### src/rtl/freq_meter_pkg.sv
`default_nettype none
// ============================================================================
// Module   : freq_meter_pkg
// Purpose  : Shared FSM encoding and width helper for the frequency meter.
// Revision : 1.0 - initial release
// ============================================================================
package freq_meter_pkg;

    typedef enum logic [1:0] {
        IDLE   = 2'd0,
        GATE   = 2'd1,
        REPORT = 2'd2
    } state_t;

    // Bits needed to hold values 0 .. value-1.
    function automatic int clog2(input int value);
        int r;
        r = 0;
        while ((longint'(1) << r) < longint'(value)) begin
            r++;
        end
        return r;
    endfunction

endpackage
`default_nettype wire

### src/rtl/sync_edge_det.sv
`default_nettype none
// ============================================================================
// Module   : sync_edge_det
// Purpose  : 2-FF synchronizer plus rising-edge detector for async inputs.
// Revision : 1.0 - initial release
// ============================================================================
module sync_edge_det (
    input  logic clk,
    input  logic rst_n,
    input  logic din,
    output logic rise
);

    logic r_s1;
    logic r_s2;
    logic r_s3;

    always_ff @(posedge clk or negedge rst_n) begin
        if (!rst_n) begin
            r_s1 <= 1'b0;
            r_s2 <= 1'b0;
            r_s3 <= 1'b0;
        end else begin
            r_s1 <= din;
            r_s2 <= r_s1;
            r_s3 <= r_s2;
        end
    end

    assign rise = r_s2 & ~r_s3;

endmodule
`default_nettype wire

### src/rtl/clk_freq_meter.sv
`default_nettype none
// ============================================================================
// Module   : clk_freq_meter
// Purpose  : Counts rising edges of an async signal over a fixed gate window.
// Revision : 1.0 - initial release
// ============================================================================
module clk_freq_meter
    import freq_meter_pkg::*;
#(
    parameter int GATE_CYCLES = 50000,
    parameter int CNT_W       = 16,
    parameter int MIN_CNT     = 0,
    parameter int MAX_CNT     = 65535
) (
    input  logic             clk,
    input  logic             rst_n,
    input  logic             enable,
    input  logic             sig_in,
    output logic [CNT_W-1:0] freq_cnt,
    output logic             cnt_valid,
    output logic             in_range,
    output logic             overflow,
    output logic             busy
);

    localparam int                    c_gate_w    = clog2(GATE_CYCLES);
    localparam logic [c_gate_w-1:0]   c_gate_last = c_gate_w'(GATE_CYCLES - 1);
    localparam logic [CNT_W-1:0]      c_cnt_max   = '1;

    state_t              r_state;
    state_t              w_state_next;
    logic [c_gate_w-1:0] r_gate_cnt;
    logic [CNT_W-1:0]    r_edge_cnt;
    logic                r_ovf;
    logic                w_rise;
    logic                w_clear;
    logic                w_count;
    logic                w_load;
    logic                w_sat;
    logic [CNT_W-1:0]    w_edge_next;
    logic                w_ovf_next;
    logic                w_ge_min;
    logic                w_le_max;

    sync_edge_det u_sync (
        .clk   (clk),
        .rst_n (rst_n),
        .din   (sig_in),
        .rise  (w_rise)
    );

    always_ff @(posedge clk or negedge rst_n) begin
        if (!rst_n) begin
            r_state <= IDLE;
        end else begin
            r_state <= w_state_next;
        end
    end

    always_comb begin
        w_state_next = r_state;
        w_clear      = 1'b0;
        w_count      = 1'b0;
        w_load       = 1'b0;
        case (r_state)
            IDLE: begin
                if (enable) begin
                    w_clear      = 1'b1;
                    w_state_next = GATE;
                end
            end
            GATE: begin
                if (!enable) begin
                    w_state_next = IDLE;
                end else begin
                    w_count = 1'b1;
                    if (r_gate_cnt == c_gate_last) begin
                        w_load       = 1'b1;
                        w_state_next = REPORT;
                    end
                end
            end
            REPORT: begin
                if (enable) begin
                    w_clear      = 1'b1;
                    w_state_next = GATE;
                end else begin
                    w_state_next = IDLE;
                end
            end
            default: w_state_next = IDLE;
        endcase
    end

    // The result is loaded from the next-count value so the final gate
    // cycle's edge is included and the outputs are fresh during REPORT.
    assign w_sat       = (r_edge_cnt == c_cnt_max);
    assign w_edge_next = (w_rise && !w_sat) ? r_edge_cnt + CNT_W'(1) : r_edge_cnt;
    assign w_ovf_next  = r_ovf | (w_rise & w_sat);

    generate
        if (MIN_CNT <= 0) begin : g_min_open
            assign w_ge_min = 1'b1;
        end else begin : g_min_cmp
            assign w_ge_min = (w_edge_next >= CNT_W'(MIN_CNT));
        end
        if (longint'(MAX_CNT) >= (longint'(1) << CNT_W) - 1) begin : g_max_open
            assign w_le_max = 1'b1;
        end else begin : g_max_cmp
            assign w_le_max = (w_edge_next <= CNT_W'(MAX_CNT));
        end
    endgenerate

    always_ff @(posedge clk or negedge rst_n) begin
        if (!rst_n) begin
            r_gate_cnt <= '0;
            r_edge_cnt <= '0;
            r_ovf      <= 1'b0;
        end else if (w_clear) begin
            r_gate_cnt <= '0;
            r_edge_cnt <= '0;
            r_ovf      <= 1'b0;
        end else if (w_count) begin
            r_gate_cnt <= r_gate_cnt + c_gate_w'(1);
            r_edge_cnt <= w_edge_next;
            r_ovf      <= w_ovf_next;
        end
    end

    always_ff @(posedge clk or negedge rst_n) begin
        if (!rst_n) begin
            freq_cnt <= '0;
            overflow <= 1'b0;
            in_range <= 1'b0;
        end else if (w_load) begin
            freq_cnt <= w_edge_next;
            overflow <= w_ovf_next;
            in_range <= w_ge_min & w_le_max & ~w_ovf_next;
        end
    end

    assign cnt_valid = (r_state == REPORT);
    assign busy      = (r_state != IDLE);

endmodule
`default_nettype wire

### config.mk
export PLATFORM = asap7
export DESIGN_NAME = clk_freq_meter
export DESIGN_NICKNAME = d
export VERILOG_FILES = /design/src/rtl/freq_meter_pkg.sv /design/src/rtl/sync_edge_det.sv /design/src/rtl/clk_freq_meter.sv
export SDC_FILE = /design/constraint.sdc
export NUM_CORES = 1
export LEC_CHECK = 0
export BUFFER_PORTS_ARGS = -buffer_cell BUFx2_ASAP7_75t_R
export CAP_MARGIN = 30
export CORE_AREA = 2 2 10.2 13.6
export CORNER = WC
export DETAILED_ROUTE_END_ITERATION = 12
export DIE_AREA = 0 0 12.2 15.6
export GPL_TIMING_DRIVEN = 1
export PLACE_DENSITY_LB_ADDON = 0.25
export SLEW_MARGIN = 20
export SYNTH_ARGS = -nofsm -noshare
export SYNTH_HDL_FRONTEND = slang
export SYNTH_SLANG_ARGS = --single-unit
### constraint.sdc
# times in ps, capacitances in fF
create_clock -name clk -period 565 [get_ports clk]
set_clock_uncertainty 15 [all_clocks]
set_input_delay 28.25 -clock clk [delete_from_list [all_inputs] [get_ports clk]]
set_output_delay 28.25 -clock clk [all_outputs]
set_load 2 [all_outputs]
### asap7_excerpts/config.mk
# From asap7/config.mk (excerpt)
# The design's config.mk overrides what is set with ?=.
export DONT_USE_CELLS          = *x1p*_ASAP7* *xp*_ASAP7*
export DONT_USE_CELLS          += SDF* ICG*
export PLACE_DENSITY ?= 0.60
export MIN_ROUTING_LAYER       ?= M2
export MIN_CLK_ROUTING_LAYER   ?= M4
export MAX_ROUTING_LAYER       ?= M7
### asap7_excerpts/tech.lef
# From asap7/lef/asap7_tech_1x_201209.lef (excerpt)
LAYER M2
  TYPE ROUTING ;
  DIRECTION HORIZONTAL ;
  WIDTH 0.018 ;
  PITCH 0.045 0.036 ;
END M2
LAYER M3
  TYPE ROUTING ;
  DIRECTION VERTICAL ;
  PITCH 0.036 ;
  WIDTH 0.018 ;
END M3
LAYER M4
  TYPE ROUTING ;
  DIRECTION HORIZONTAL ;
  PITCH 0.048 ;
  WIDTH 0.024 ;
END M4
LAYER M5
  TYPE ROUTING ;
  DIRECTION VERTICAL ;
  PITCH 0.048 ;
  WIDTH 0.024 ;
END M5
LAYER M6
  TYPE ROUTING ;
  DIRECTION HORIZONTAL ;
  PITCH 0.064 ;
  WIDTH 0.032 ;
END M6
LAYER M7
  TYPE ROUTING ;
  DIRECTION VERTICAL ;
  PITCH 0.064 ;
  WIDTH 0.032 ;
  TYPE ROUTING ;
  DIRECTION VERTICAL ;
END M7
# From asap7/lef/asap7sc7p5t_28_R_1x_220121a.lef (excerpt)
SITE asap7sc7p5t
  CLASS CORE ;
  SIZE 0.054 BY 0.270 ;
END asap7sc7p5t
### asap7_excerpts/setRC.tcl
# From asap7/setRC.tcl (excerpt)
# Resistance in kohm and capacitance in fF, per um of wire. Final timing uses extracted values instead.
set_layer_rc -layer M2 -resistance 4.62311E-02 -capacitance 1.84542E-01
set_layer_rc -layer M3 -resistance 3.63251E-02 -capacitance 1.53955E-01
set_layer_rc -layer M4 -resistance 2.03083E-02 -capacitance 1.89434E-01
set_layer_rc -layer M5 -resistance 1.93005E-02 -capacitance 1.71593E-01
set_layer_rc -layer M6 -resistance 1.18619E-02 -capacitance 1.76146E-01
set_layer_rc -layer M7 -resistance 1.25311E-02 -capacitance 1.47030E-01
set_wire_rc -signal -resistance 3.23151E-02 -capacitance 1.73323E-01
set_wire_rc -clock -resistance 5.13971E-02 -capacitance 1.44549E-01
### asap7_excerpts/cells.lib
/* Parts of the Liberty data used for synthesis and timing (excerpt, values as in the source). It
   holds, for a selection of cell families, the type with the most total area after synthesis of run
   1. It also covers part of the worst setup path after synthesis of run 1. Some of that path's arcs
   have their delay table, with only the index points near the path's slews and loads. Of an arc's
   conditions, only those that set its delay on the path are kept. Further tables are examples, with
   their first few index points only. Units and nominal conditions, the same in each file, are given
   once. Other cells, attributes and tables are omitted. */
/* asap7/lib/NLDM/asap7sc7p5t_AO_RVT_SS_nldm_211120.lib.gz */
library (asap7sc7p5t_AO_RVT_SS_nldm_211120) {
  delay_model : table_lookup;
  capacitive_load_unit (1,ff);
  leakage_power_unit : "1pW";
  time_unit : "1ps";
  voltage_unit : "1V";
  nom_temperature : 100;
  nom_voltage : 0.63;
  operating_conditions (PVT_0P63V_100C) {
    process : 1;
    temperature : 100;
    voltage : 0.63;
  }
  lu_table_template (delay_template_7x7_x1) {
    variable_1 : input_net_transition;
    variable_2 : total_output_net_capacitance;
  }
  cell (AO21x1_ASAP7_75t_R) {
    area : 0.08748;
    leakage_power () {
      value : 1595.57;
    }
    pin (Y) {
      direction : output;
      function : "(A1 * A2) + (B)";
      max_capacitance : 46.08;
      timing () {
        related_pin : "A2";
        timing_sense : positive_unate;
        timing_type : combinational;
        cell_rise (delay_template_7x7_x1) {
          index_1 ("10, 20, 40");
          index_2 ("0.72, 1.44");
          values ( \
            "25.9485, 31.1672", \
            "29.2245, 34.4322", \
            "34.8006, 40.0565" \
          );
        }
      }
    }
    pin (A1) {
      direction : input;
      capacitance : 0.514506;
    }
    pin (A2) {
      direction : input;
      capacitance : 0.528252;
    }
    pin (B) {
      direction : input;
      capacitance : 0.529141;
    }
  }
}
/* asap7/lib/NLDM/asap7sc7p5t_INVBUF_RVT_SS_nldm_220122.lib.gz */
library (asap7sc7p5t_INVBUF_RVT_SS_nldm_211120) {
  lu_table_template (delay_template_7x7_x1) {
    variable_1 : input_net_transition;
    variable_2 : total_output_net_capacitance;
  }
  cell (BUFx6f_ASAP7_75t_R) {
    area : 0.1458;
    pin (Y) {
      direction : output;
      function : "A";
      max_capacitance : 184.32;
      timing () {
        related_pin : "A";
        timing_sense : positive_unate;
        timing_type : combinational;
        cell_fall (delay_template_7x7_x1) {
          index_1 ("10, 20, 40, 80");
          index_2 ("2.88, 5.76");
          values ( \
            "25.3251, 28.6431", \
            "28.8082, 32.1925", \
            "35.6888, 39.0962", \
            "45.8207, 49.4843" \
          );
        }
      }
    }
    pin (A) {
      direction : input;
      capacitance : 1.11924;
    }
  }
}
/* asap7/lib/NLDM/asap7sc7p5t_SEQ_RVT_SS_nldm_220123.lib */
library (asap7sc7p5t_SEQ_RVT_SS_nldm_220123) {
  lu_table_template (delay_template_7x7) {
    variable_1 : input_net_transition;
    variable_2 : total_output_net_capacitance;
  }
  power_lut_template (passive_power_template_7x1) {
    variable_1 : input_transition_time;
  }
  cell (DFFASRHQNx1_ASAP7_75t_R) {
    area : 0.37908;
    leakage_power () {
      value : 4004.39;
    }
    pin (QN) {
      direction : output;
      function : "IQN";
      max_capacitance : 46.08;
      timing () {
        related_pin : "CLK";
        timing_sense : non_unate;
        timing_type : rising_edge;
        cell_fall (delay_template_7x7) {
          index_1 ("5, 10, 20");
          index_2 ("2.88, 5.76");
          values ( \
            "103.894, 124.444", \
            "105.75, 126.286", \
            "109.433, 129.978" \
          );
        }
      }
    }
    pin (CLK) {
      direction : input;
      capacitance : 0.433982;
      internal_power () {
        when : "(!D * !RESETN * !SETN * !QN)";
        rise_power (passive_power_template_7x1) {
          index_1 ("5, 10, 20");
          values ( \
            "0.212268, 0.210696, 0.208206" \
          );
        }
      }
    }
    pin (D) {
      direction : input;
      capacitance : 0.527811;
    }
    pin (RESETN) {
      direction : input;
      capacitance : 0.704025;
    }
    pin (SETN) {
      direction : input;
      capacitance : 1.02641;
    }
    ff (IQN,IQNN) {
      clear : "!SETN";
      clocked_on : "CLK";
      next_state : "!D";
      preset : "!RESETN";
    }
  }
}
/* asap7/lib/NLDM/asap7sc7p5t_SIMPLE_RVT_SS_nldm_211120.lib.gz */
library (asap7sc7p5t_SIMPLE_RVT_SS_nldm_211120) {
  lu_table_template (delay_template_7x7_x1) {
    variable_1 : input_net_transition;
    variable_2 : total_output_net_capacitance;
  }
  cell (NOR2x1_ASAP7_75t_R) {
    area : 0.08748;
    leakage_power () {
      value : 1352.53;
    }
    pin (Y) {
      direction : output;
      function : "(!A * !B)";
      max_capacitance : 46.08;
    }
    pin (A) {
      direction : input;
      capacitance : 0.940205;
    }
    pin (B) {
      direction : input;
      capacitance : 0.955654;
    }
  }
  cell (OR4x2_ASAP7_75t_R) {
    area : 0.11664;
    pin (Y) {
      direction : output;
      function : "(A) + (B) + (C) + (D)";
      max_capacitance : 92.16;
      timing () {
        related_pin : "A";
        timing_sense : positive_unate;
        timing_type : combinational;
        cell_fall (delay_template_7x7_x1) {
          index_1 ("40, 80, 160");
          index_2 ("2.88, 5.76");
          values ( \
            "78.1117, 89.5411", \
            "89.0132, 100.281", \
            "106.64, 118.294" \
          );
        }
      }
    }
    pin (A) {
      direction : input;
      capacitance : 0.552405;
    }
    pin (B) {
      direction : input;
      capacitance : 0.507768;
    }
    pin (C) {
      direction : input;
      capacitance : 0.505396;
    }
    pin (D) {
      direction : input;
      capacitance : 0.523285;
    }
  }
  cell (OR5x1_ASAP7_75t_R) {
    area : 0.11664;
    pin (Y) {
      direction : output;
      function : "(A) + (B) + (C) + (D) + (E)";
      max_capacitance : 46.08;
      timing () {
        related_pin : "E";
        timing_sense : positive_unate;
        timing_type : combinational;
        cell_fall (delay_template_7x7_x1) {
          index_1 ("40, 80");
          index_2 ("0.72, 1.44, 2.88");
          values ( \
            "76.7967, 83.8743, 95.0801", \
            "81.9727, 89.0235, 100.183" \
          );
        }
      }
    }
    pin (A) {
      direction : input;
      capacitance : 0.483058;
    }
    pin (B) {
      direction : input;
      capacitance : 0.434739;
    }
    pin (C) {
      direction : input;
      capacitance : 0.433194;
    }
    pin (D) {
      direction : input;
      capacitance : 0.434474;
    }
    pin (E) {
      direction : input;
      capacitance : 0.47167;
    }
  }
  cell (XOR2x2_ASAP7_75t_R) {
    area : 0.16038;
    pin (Y) {
      direction : output;
      function : "(A * !B) + (!A * B)";
      max_capacitance : 92.16;
      timing () {
        related_pin : "B";
        timing_sense : negative_unate;
        timing_type : combinational;
        when : "A";
        cell_rise (delay_template_7x7_x1) {
          index_1 ("10, 20");
          index_2 ("1.44, 2.88");
          values ( \
            "49.7618, 55.7399", \
            "53.2917, 59.2748" \
          );
        }
      }
    }
    pin (A) {
      direction : input;
      capacitance : 0.847255;
    }
    pin (B) {
      direction : input;
      capacitance : 0.901156;
    }
  }
}
# Use of the excerpt's cells after synthesis of run 1
# synth_cells_by_type
cell_type	count	area_um2
DFFASRHQNx1	56	21.228
AO21x1	26	2.274
NOR2x1	21	1.837
XOR2x2	6	0.962
OR5x1	5	0.583
BUFx6f	2	0.292
OR4x2	2	0.233
other types (24)	196	17.904
all cells	314	45.315

# Slew, load and delay along the worst setup path after synthesis of run 1
# OpenSTA, ideal clock, no wires.
# synth_launch
path_kind	flip-flop to flip-flop
launch_clk_at_ps	0.0
# synth_arcs
cell_type	pins	edges	input_transition_ps	load_fF	cell_delay_ps
DFFASRHQNx1	CLK -> QN	rise -> fall	0.0	4.10	110.7
OR4x2	A -> Y	fall -> fall	71.5	3.91	90.8
OR4x1	C -> Y	fall -> fall	41.7	2.79	78.2
OR5x1	E -> Y	fall -> fall	43.5	1.12	81.2
BUFx6f	A -> Y	fall -> fall	31.2	4.19	34.2
XOR2x2	B -> Y	fall -> rise	14.8	0.53	47.7
AO21x1	A2 -> Y	rise -> rise	15.1	0.53	26.2
# synth_path_end
arrival_time_ps	469.0
required_ps	515.1
slack_ps	46.1

==> results of run 1 <==
-- cell families (layout without fill, tap and decap cells) --
kind of cell,Yosys count,after routing,synth area share [%]
AND/OR/NAND/NOR,102,102,21.1
AO/OA/AOI/OAI,83,83,20.5
buffers and inverters,63,97,8.24
flip-flops,56,56,46.8
XOR/XNOR,9,9,3.19
other,1,56,0.0965
-- metal layers --
layer	global-route usage (%)	wire [um]
M4	1.29	58
M2	10.4	280
M5	1.87	31
M7	0	0
M3	12.9	477
M6	0	0
-- worst max-delay path, delay by kind of cell (launching register included) --
kind,cells,cell delay (ps)
simple gates,3,284
flops,1,113
xor+xnor,1,64
compound gates,1,27
-- metrics by stage --
| step | total power [mW] | util, % | area, um^2 | worst slack (ps) | hold slack (ps) |
|---|---|---|---|---|---|
| 3_5_place_dp | 0.103 | 55.7 | 51.2 | 42.4 | 20.2 |
| 2_1_floorplan | 0.0973 | - | 47.7 | 46.1 | -15.0 |
| 5_1_grt | 0.165 | 57.8 | 53.1 | 29.3 | 9.69 |
| 4_1_cts | 0.160 | 57.8 | 53.1 | 39.0 | 9.70 |
| 6_report | 0.159 | 57.8 | 53.1 | 37.2 | 10.0 |
| 3_3_place_gp | 0.103 | 55.7 | 51.2 | 44.4 | 20.1 |
-- cells in the mapped netlist (6+ instances only) --
cell type	n
DFFASRHQNx1	56
INVx1	38
AO21x1	26
NOR2x1	21
BUFx2	18
OR4x1	18
NAND2x1	15
OAI21x1	15
OA21x2	13
OR3x1	12
AOI21x1	9
AND2x2	8
AND4x1	8
AND3x1	6
AO32x1	6
XOR2x2	6
-- report_power, final --
part | leakage, nW | internal (mW) | switching [mW]
Combinational | 395 | 0.0146 | 0.0161
Sequential | 119 | 0.0665 | 0.00491
Clock | 20.0 | 0.0288 | 0.0273
Total | 534 | 0.110 | 0.0483
-- worst paths after layout --
check | depth (start not counted) | start | endpoint
setup / recovery | 5 | r_edge_cnt[3]$_DFFE_PN0P_ | freq_cnt[14]$_DFFE_PN0P_
hold / removal | 4 | enable | r_gate_cnt[2]$_DFFE_PN0P_
setup reg to reg | 5 | r_edge_cnt[3]$_DFFE_PN0P_ | freq_cnt[14]$_DFFE_PN0P_
hold reg to reg | 1 | u_sync.r_s1$_DFF_PN0_ | u_sync.r_s2$_DFF_PN0_
max in group asynchronous | 5 | rst_n | in_range$_DFFE_PN0P_
min in group asynchronous | 5 | rst_n | freq_cnt[0]$_DFFE_PN0P_
-- what timing repair did --
action | 4_1_cts | 5_1_grt
hold endpoints to repair | 49 | 0
endpoints found under the setup margin | 0 | 0
setup buffers | 0 | 0
hold buffers | 10 | 0
-- sequential cells by signal (all words and copies together), names as in the netlist --
| name | cells |
|---|---|
| freq_cnt | 16 |
| r_edge_cnt | 16 |
| r_gate_cnt | 16 |
| r_state | 2 |
| in_range | 1 |
| overflow | 1 |
| r_ovf | 1 |
| u_sync.r_s1 | 1 |
| u_sync.r_s2 | 1 |
| u_sync.r_s3 | 1 |
-- final cells by class --
| class | count | area, um^2 | area share, % |
|---|---|---|---|
| inverters | 38 | 1.66 | 3.13 |
| multi-input cells | 194 | 20.3 | 38.3 |
| flip-flops and latches | 56 | 21.2 | 40.0 |
| clock buffers | 8 | 1.09 | 2.06 |
| well taps | 84 | 2.45 | 4.62 |
| repair buffers | 51 | 3.86 | 7.28 |
| tie cells | 56 | 2.45 | 4.62 |
==> impl_metrics.json, run 1 <==
{
  "synthTopCellsByArea": "DFFASRHQNx1 47%, AO21x1 5.0%, NOR2x1 4.1%",
  "worstSetupPathType": "reg2reg",
  "cp-end-kind": "flip-flop",
  "place_hpwl_um": 631,
  "rows": 42,
  "cp.arrival_ps": 575,
  "drc_errors": 0,
  "cts.reportedPaths.clkPinSlew_ps": 43,
  "core_area_um2": 91.9,
  "htree_levels": 2,
  "die_h_um": 15.6,
  "viasPerCell": 6.48,
  "fin_crit_sh_pct": 93.4,
  "grt_pass1_wl_um": 1400,
  "drt_pre_antenna_iters": 4,
  "syn-cell-area_um2": 45.3,
  "io_buffers": 23,
  "hold_violations": 0,
  "ir_worst_vdd_mv": 1.77,
  "dieArea_um2": 190,
  "area_growth_pct": 17.1,
  "cts_root_buf": "BUFx4",
  "place_inst": 469,
  "slowest_delay_ps": 113,
  "grt_max_degree": 44,
  "num_vias": 3156,
  "routed_wl_um": 848,
  "synth_top_area_share_pct": 46.8,
  "period_needed_ps": 528,
  "numCtsBuffers": 5,
  "drive_gt1_share_pct": 26.1,
  "synthFlopType": "DFFASRHQNx1",
  "ys.warnings.count": 1,
  "critPathMaxFanout": 7,
  "maxCapViolCount": 0,
  "numClockSinks": 56,
  "antenna_cells": 0,
  "synth-seq-area-share_pct": 46.8,
  "async_reset_ff_share_pct": 100,
  "initial_utilization_pct": 49.3,
  "path_cells": "OR4x2 -> OR4x1 -> OR5x1 -> XOR2x2 -> AO21x1",
  "ant_nets": 0,
  "insertion_delay_ps": 87,
  "overflow": 0,
  "grt_use_total_pct": 5.51,
  "synth-seq-cells": 56,
  "worst_slew_pin_slew_ps": 142,
  "io_pins": 24,
  "hold_class": "in2reg",
  "clockBufferDepth": 2,
  "r2r_setup_slack_ps": 37,
  "cp_slowest_cell": "DFFASRHQNx1",
  "worst_setup_path_start_kind": "flip-flop",
  "place_congestion": 0.590,
  "grt_pass1_vias": 2993,
  "slew-limit-headroom_pct": 55.6,
  "final_cell_mix": "56 x DFFASRHQNx1, 56 x TIEHIx1, 47 x BUFx2",
  "crit_required_ps": 612,
  "synthCells": 314,
  "routedWlPerCell_um": 1.74,
  "fin_setup_tns_ps": 0,
  "drv_slew": 0,
  "status": "completed",
  "nFillCells": 533,
  "synth_area_per_cell_um2": 0.144,
  "power_density_nw_per_um2": 2990,
  "instances_no_fill": 487,
  "ys_types": 31,
  "nNetsFinal": 406,
  "drtIter0Drc": 25,
  "synth_top_cell_by_area": "DFFASRHQNx1",
  "setup_viol": 0,
  "dieWidth_um": 12.2,
  "cts_tree": "built",
  "p_leak_nw": 534,
  "grt_setup_unrepaired": "false",
  "clock.fmax_ghz": 1.89
}
No activity file was read; power rests on OpenSTA's default activity.
==> inputs of run 2 (changes only) <==
Settings changed: GPL_ROUTABILITY_DRIVEN set to 0, SETUP_SLACK_MARGIN set to 40.0.
==> run 2 against run 1 <==
Clock-buffer cell count unchanged. Cell count up 0.21%. Fmax up 2.6%. Final area up 0.14%. Via count up 0.13%. First-iteration DRC count up 64%. Largest power group unchanged. Sequential share of layout area down 0.055 points. Global-route usage unchanged. Register-to-register slack better by 13 ps. Hold slack better by 0.35 ps.
==> impl_metrics.json, run 2 (synthesis gave the netlist of run 1 again) <==
{
  "io_buffers": 23,
  "p_clk_share_pct": 35.4,
  "nNetsFinal": 407,
  "grt_pass1_vias": 2993,
  "reg_top3": "freq_cnt (16), r_edge_cnt (16), r_gate_cnt (16)",
  "setup_viol": 0,
  "fin_crit_sh_pct": 91.1,
  "final_util_pct": 57.8,
  "drv_slew": 0,
  "ant_nets": 0,
  "viasPerCell": 6.48,
  "hold_end": "r_gate_cnt[2]$_DFFE_PN0P_",
  "hold_violations": 0,
  "multiInputGateArea_um2": 20.3,
  "worst_slew_pin_slew_ps": 142,
  "cts_root_buf": "BUFx4",
  "cp.arrival_ps": 561,
  "swShare_pct": 30.5,
  "seqPwrFrac_pct": 45.0,
  "maxCapViolCount": 0,
  "clockBufferDepth": 2,
  "grt_use_total_pct": 5.51,
  "nFillCells": 532,
  "insertion_delay_ps": 87,
  "htree_levels": 2,
  "crit_required_ps": 612,
  "drtIter0Drc": 41,
  "dieWidth_um": 12.2,
  "power_density_nw_per_um2": 2990,
  "regArea_um2": 21.2,
  "ir_worst_vdd_mv": 1.77,
  "placed_area_um2": 51.2,
  "cts.reportedPaths.clkPinSlew_ps": 43,
  "dieArea_um2": 190,
  "design_area_um2": 53.1,
  "drive_gt1_share_pct": 26.2,
  "hold_class": "in2reg",
  "core_area_um2": 91.9,
  "antenna_cells": 0,
  "io_pins": 24,
  "rows": 42,
  "r2r_setup_slack_ps": 51,
  "comb_power_share_pct": 19.6,
  "p_leak_nw": 535,
  "numClockSinks": 56,
  "final_cell_mix": "56 x DFFASRHQNx1, 56 x TIEHIx1, 48 x BUFx2",
  "initial_utilization_pct": 49.3,
  "num_vias": 3160,
  "routed_wl_um": 849,
  "routedWlPerCell_um": 1.74,
  "grt_max_degree": 44,
  "p_sw_mw": 0.0485,
  "die_h_um": 15.6,
  "overflow": 0,
  "fin_setup_tns_ps": 0,
  "ff2ff_path_depth": 5,
  "clock.fmax_ghz": 1.94,
  "critPathMaxFanout": 7,
  "drt_pre_antenna_iters": 3,
  "area_growth_pct": 17.2,
  "cts_tree": "built",
  "worst_setup_path_start_kind": "flip-flop",
  "drc_errors": 0,
  "slew-limit-headroom_pct": 55.5,
  "finalPower_mw": 0.159,
  "status": "completed",
  "place_hpwl_um": 631,
  "numCtsBuffers": 5,
  "crit-reg2reg-launch": "r_edge_cnt[3]$_DFFE_PN0P_",
  "grt_pass1_wl_um": 1400,
  "min_from": "enable",
  "period_needed_ps": 514,
  "cp-end-kind": "flip-flop",
  "internal-power_mw": 0.110,
  "grt_setup_unrepaired": "false",
  "worst_r2r_endpoint": "freq_cnt[14]$_DFFE_PN0P_",
  "worstSetupPathType": "reg2reg",
  "whs_path_depth": 4
}
run 2: cell types whose count changed in the layout (fill, tap and decap cells not counted), sizes merged:
cell,change
BUF,+1
run 2: critical path, cell delays in order, from the launching register on:
cell and delay, ps:
DFFASRHQNx1 112, OR4x2 93, OR4x1 84, OR5x1 98, XOR2x2 60, AO21x1 27
run 2: timing repair:
action,in CTS,in global routing
endpoints found under the setup margin,2,2
setup buffers,0,1
hold buffers,10,0
endpoints found under the hold margin,49,0
pin swaps,1,1
run 2: through the flow:
| stage | hold slack, ps | cells | setup slack (ps) |
|---|---|---|---|
| finish | 10.4 | 488 | 50.5 |
| global route | 9.69 | 488 | 43.5 |
| CTS | 9.70 | 487 | 45.8 |
| detailed placement | 20.2 | 469 | 42.4 |
| global placement | 20.1 | 469 | 44.4 |
| floorplan | -15.0 | 369 | 46.1 |
run 2: layout make-up:
cell class,count,share of cell area (%)
sequential,56,40.0
multi-input combinational,194,38.2
timing repair buffer,52,7.41
tap,84,4.61
tie,56,4.61
inverter,38,3.13
clock buffer,8,2.06
run 2: layer usage:
| metal | share of wire, % | GRT usage, % | wire length, um |
|---|---|---|---|
| M2 | 33 | 10.4 | 280 |
| M3 | 57 | 12.9 | 482 |
| M4 | 6.7 | 1.29 | 57 |
| M5 | 3.3 | 1.87 | 28 |
| M6 | 0 | 0 | 0 |
| M7 | 0 | 0 | 0 |
run 2: power groups by stage:
stage	combinational (mW)	sequential, mW	clock, mW
floorplan	0.0231	0.0741	0
global placement	0.0297	0.0734	0
detailed placement	0.0300	0.0734	0
CTS	0.0311	0.0714	0.0573
global route	0.0329	0.0718	0.0603
finish	0.0312	0.0715	0.0562
run 2: how the worst max path moves through the flow:
stage               cells past startpoint                  endpoint                 startpoint
finish                                  5  freq_cnt[14]$_DFFE_PN0P_  r_edge_cnt[3]$_DFFE_PN0P_
global route                            5  freq_cnt[14]$_DFFE_PN0P_  r_edge_cnt[2]$_DFFE_PN0P_
CTS                                     5  freq_cnt[14]$_DFFE_PN0P_  r_edge_cnt[2]$_DFFE_PN0P_
detailed placement                      5  freq_cnt[14]$_DFFE_PN0P_  r_edge_cnt[2]$_DFFE_PN0P_
global placement                        5  freq_cnt[14]$_DFFE_PN0P_  r_edge_cnt[3]$_DFFE_PN0P_
floorplan                               6  freq_cnt[14]$_DFFE_PN0P_  r_edge_cnt[0]$_DFFE_PN0P_
==> inputs of run 3 (changes only) <==
==> constraint.sdc (replaced) <==
# times in ps, capacitances in fF
create_clock -name clk -period 550 [get_ports clk]
set_clock_uncertainty 15 [all_clocks]
set_input_delay 27.5 -clock clk [delete_from_list [all_inputs] [get_ports clk]]
set_output_delay 27.5 -clock clk [all_outputs]
set_load 0.5 [all_outputs]
==> run 3 against run 2 <==
Routed wire length decreased by 0.47%. First-iteration DRC count grew to 2.6 times the previous value. Sequential share of layout area rose by 0.11 points. Fmax is 3.4% higher. Global-route usage hardly changed. Utilization fell by 0.16 points. Critical path type unchanged.
==> impl_metrics.json, run 3 (synthesis gave the netlist of run 1 again) <==
{
  "setup_viol": 0,
  "drtIter0Drc": 105,
  "reg_top3": "freq_cnt (16), r_edge_cnt (16), r_gate_cnt (16)",
  "place_hpwl_um": 627,
  "crit_required_ps": 598,
  "fin_crit_sh_pct": 90.4,
  "ff2ff_path_depth": 5,
  "cp.arrival_ps": 545,
  "critPathMaxFanout": 7,
  "drc_errors": 0,
  "status": "completed",
  "worst_slew_pin_slew_ps": 141,
  "p_leak_nw": 532,
  "htree_levels": 2,
  "cts.reportedPaths.clkPinSlew_ps": 48,
  "r2r_setup_slack_ps": 53,
  "ir_worst_vdd_mv": 1.74,
  "insertion_delay_ps": 89,
  "routed_wl_um": 845,
  "dieWidth_um": 12.2,
  "nNetsFinal": 409,
  "initial_utilization_pct": 49.3,
  "ant_nets": 0,
  "fin_setup_tns_ps": 0,
  "clockBufferDepth": 2,
  "period_needed_ps": 497,
  "critical_path.startpoint": "r_edge_cnt[2]$_DFFE_PN0P_",
  "area_growth_pct": 16.9,
  "grt_pass1_wl_um": 1390,
  "viasPerCell": 6.46,
  "clock.fmax_ghz": 2.01,
  "worst_setup_path_start_kind": "flip-flop",
  "final_cell_mix": "56 x DFFASRHQNx1, 56 x TIEHIx1, 51 x BUFx2",
  "die_h_um": 15.6,
  "numClockSinks": 56,
  "drive_gt1_share_pct": 26.6,
  "cp-end-kind": "flip-flop",
  "cts_tree": "built",
  "core_area_um2": 91.9,
  "grt_max_degree": 44,
  "maxCapViolCount": 0,
  "dieArea_um2": 190,
  "grt_setup_unrepaired": "false",
  "cts_root_buf": "BUFx4",
  "slew-limit-headroom_pct": 56.1,
  "min_from": "enable",
  "worstSetupPathType": "reg2reg",
  "drt_pre_antenna_iters": 2,
  "power_density_nw_per_um2": 2890,
  "hold_slack_ps": 6.66,
  "worst_r2r_endpoint": "freq_cnt[14]$_DFFE_PN0P_",
  "placed_area_um2": 51.3,
  "numCtsBuffers": 5,
  "io_buffers": 23,
  "design_area_um2": 53.0,
  "crit-reg2reg-launch": "r_edge_cnt[2]$_DFFE_PN0P_",
  "antenna_cells": 0,
  "routedWlPerCell_um": 1.72,
  "overflow": 0,
  "drv_slew": 0,
  "endpoint": "freq_cnt[14]$_DFFE_PN0P_",
  "grt_pass1_vias": 2944,
  "hold_class": "in2reg",
  "hold_violations": 0,
  "io_pins": 24,
  "num_vias": 3166,
  "grt_use_total_pct": 5.48,
  "rows": 42
}
[run 3: where the power goes]
part           internal, mW  switching (mW)  leakage [nW]  total (mW)
Combinational        0.0150          0.0164           400      0.0318
Sequential           0.0682         0.00506           119      0.0734
Clock                0.0156          0.0322          12.8      0.0478
[run 3: layout make-up]
class,instances,area (um^2)
repair buffers,54,4.10
clock buffers,5,0.510
clock inverters,3,0.277
well taps,84,2.45
multi-input cells,194,20.3
flip-flops and latches,56,21.2
fillers,516,38.9
inverters,38,1.66
tie cells,56,2.45
[run 3: worst min path at each step]
stage | to | slack, ps | cells after the start
after floorplan | freq_cnt[0]$_DFFE_PN0P_ | -16 | 0
after global placement | u_sync.r_s1$_DFF_PN0_ | 19 | 1
after detailed placement | u_sync.r_s1$_DFF_PN0_ | 20 | 1
after CTS | r_ovf$_DFFE_PN0P_ | 7 | 4
after global routing | r_ovf$_DFFE_PN0P_ | 9 | 4
final | r_ovf$_DFFE_PN0P_ | 7 | 4
[run 3: critical path, stage by stage, from the launching register on]
cell and delay [ps]:
DFFASRHQNx1 115, OR4x2 91, OR4x1 79, OR5x1 86, XOR2x2 58, AO21x1 27
[run 3: per-stage QoR]
| step | power, mW | setup slack [ps] | std cells | util [%] |
|---|---|---|---|---|
| floorplan | 0.0998 | 41.3 | 369 | - |
| global placement | 0.106 | 63.5 | 471 | 55.9 |
| detailed placement | 0.106 | 59.0 | 471 | 55.9 |
| CTS | 0.154 | 51.5 | 489 | 57.6 |
| global route | 0.159 | 42.0 | 490 | 57.7 |
| finish | 0.153 | 52.5 | 490 | 57.7 |
[run 3: timing repair]
item | in CTS | in global routing
hold buffers | 10 | 0
setup buffers | 0 | 1
endpoints found under the hold margin | 47 | 0
setup endpoints to repair | 0 | 2
[run 3: layer usage]
| layer | vias to the layer above | part of all wire, % | GRT usage [%] | wire length (um) |
|---|---|---|---|---|
| M1 | 1202 | - | - | - |
| M2 | 1779 | 35 | 10.9 | 292 |
| M3 | 160 | 56 | 12.6 | 474 |
| M4 | 25 | 7.1 | 1.39 | 60 |
| M5 | 0 | 2.1 | 1.39 | 18 |
| M6 | 0 | 0 | 0 | 0 |
| M7 | - | 0 | 0 | 0 |
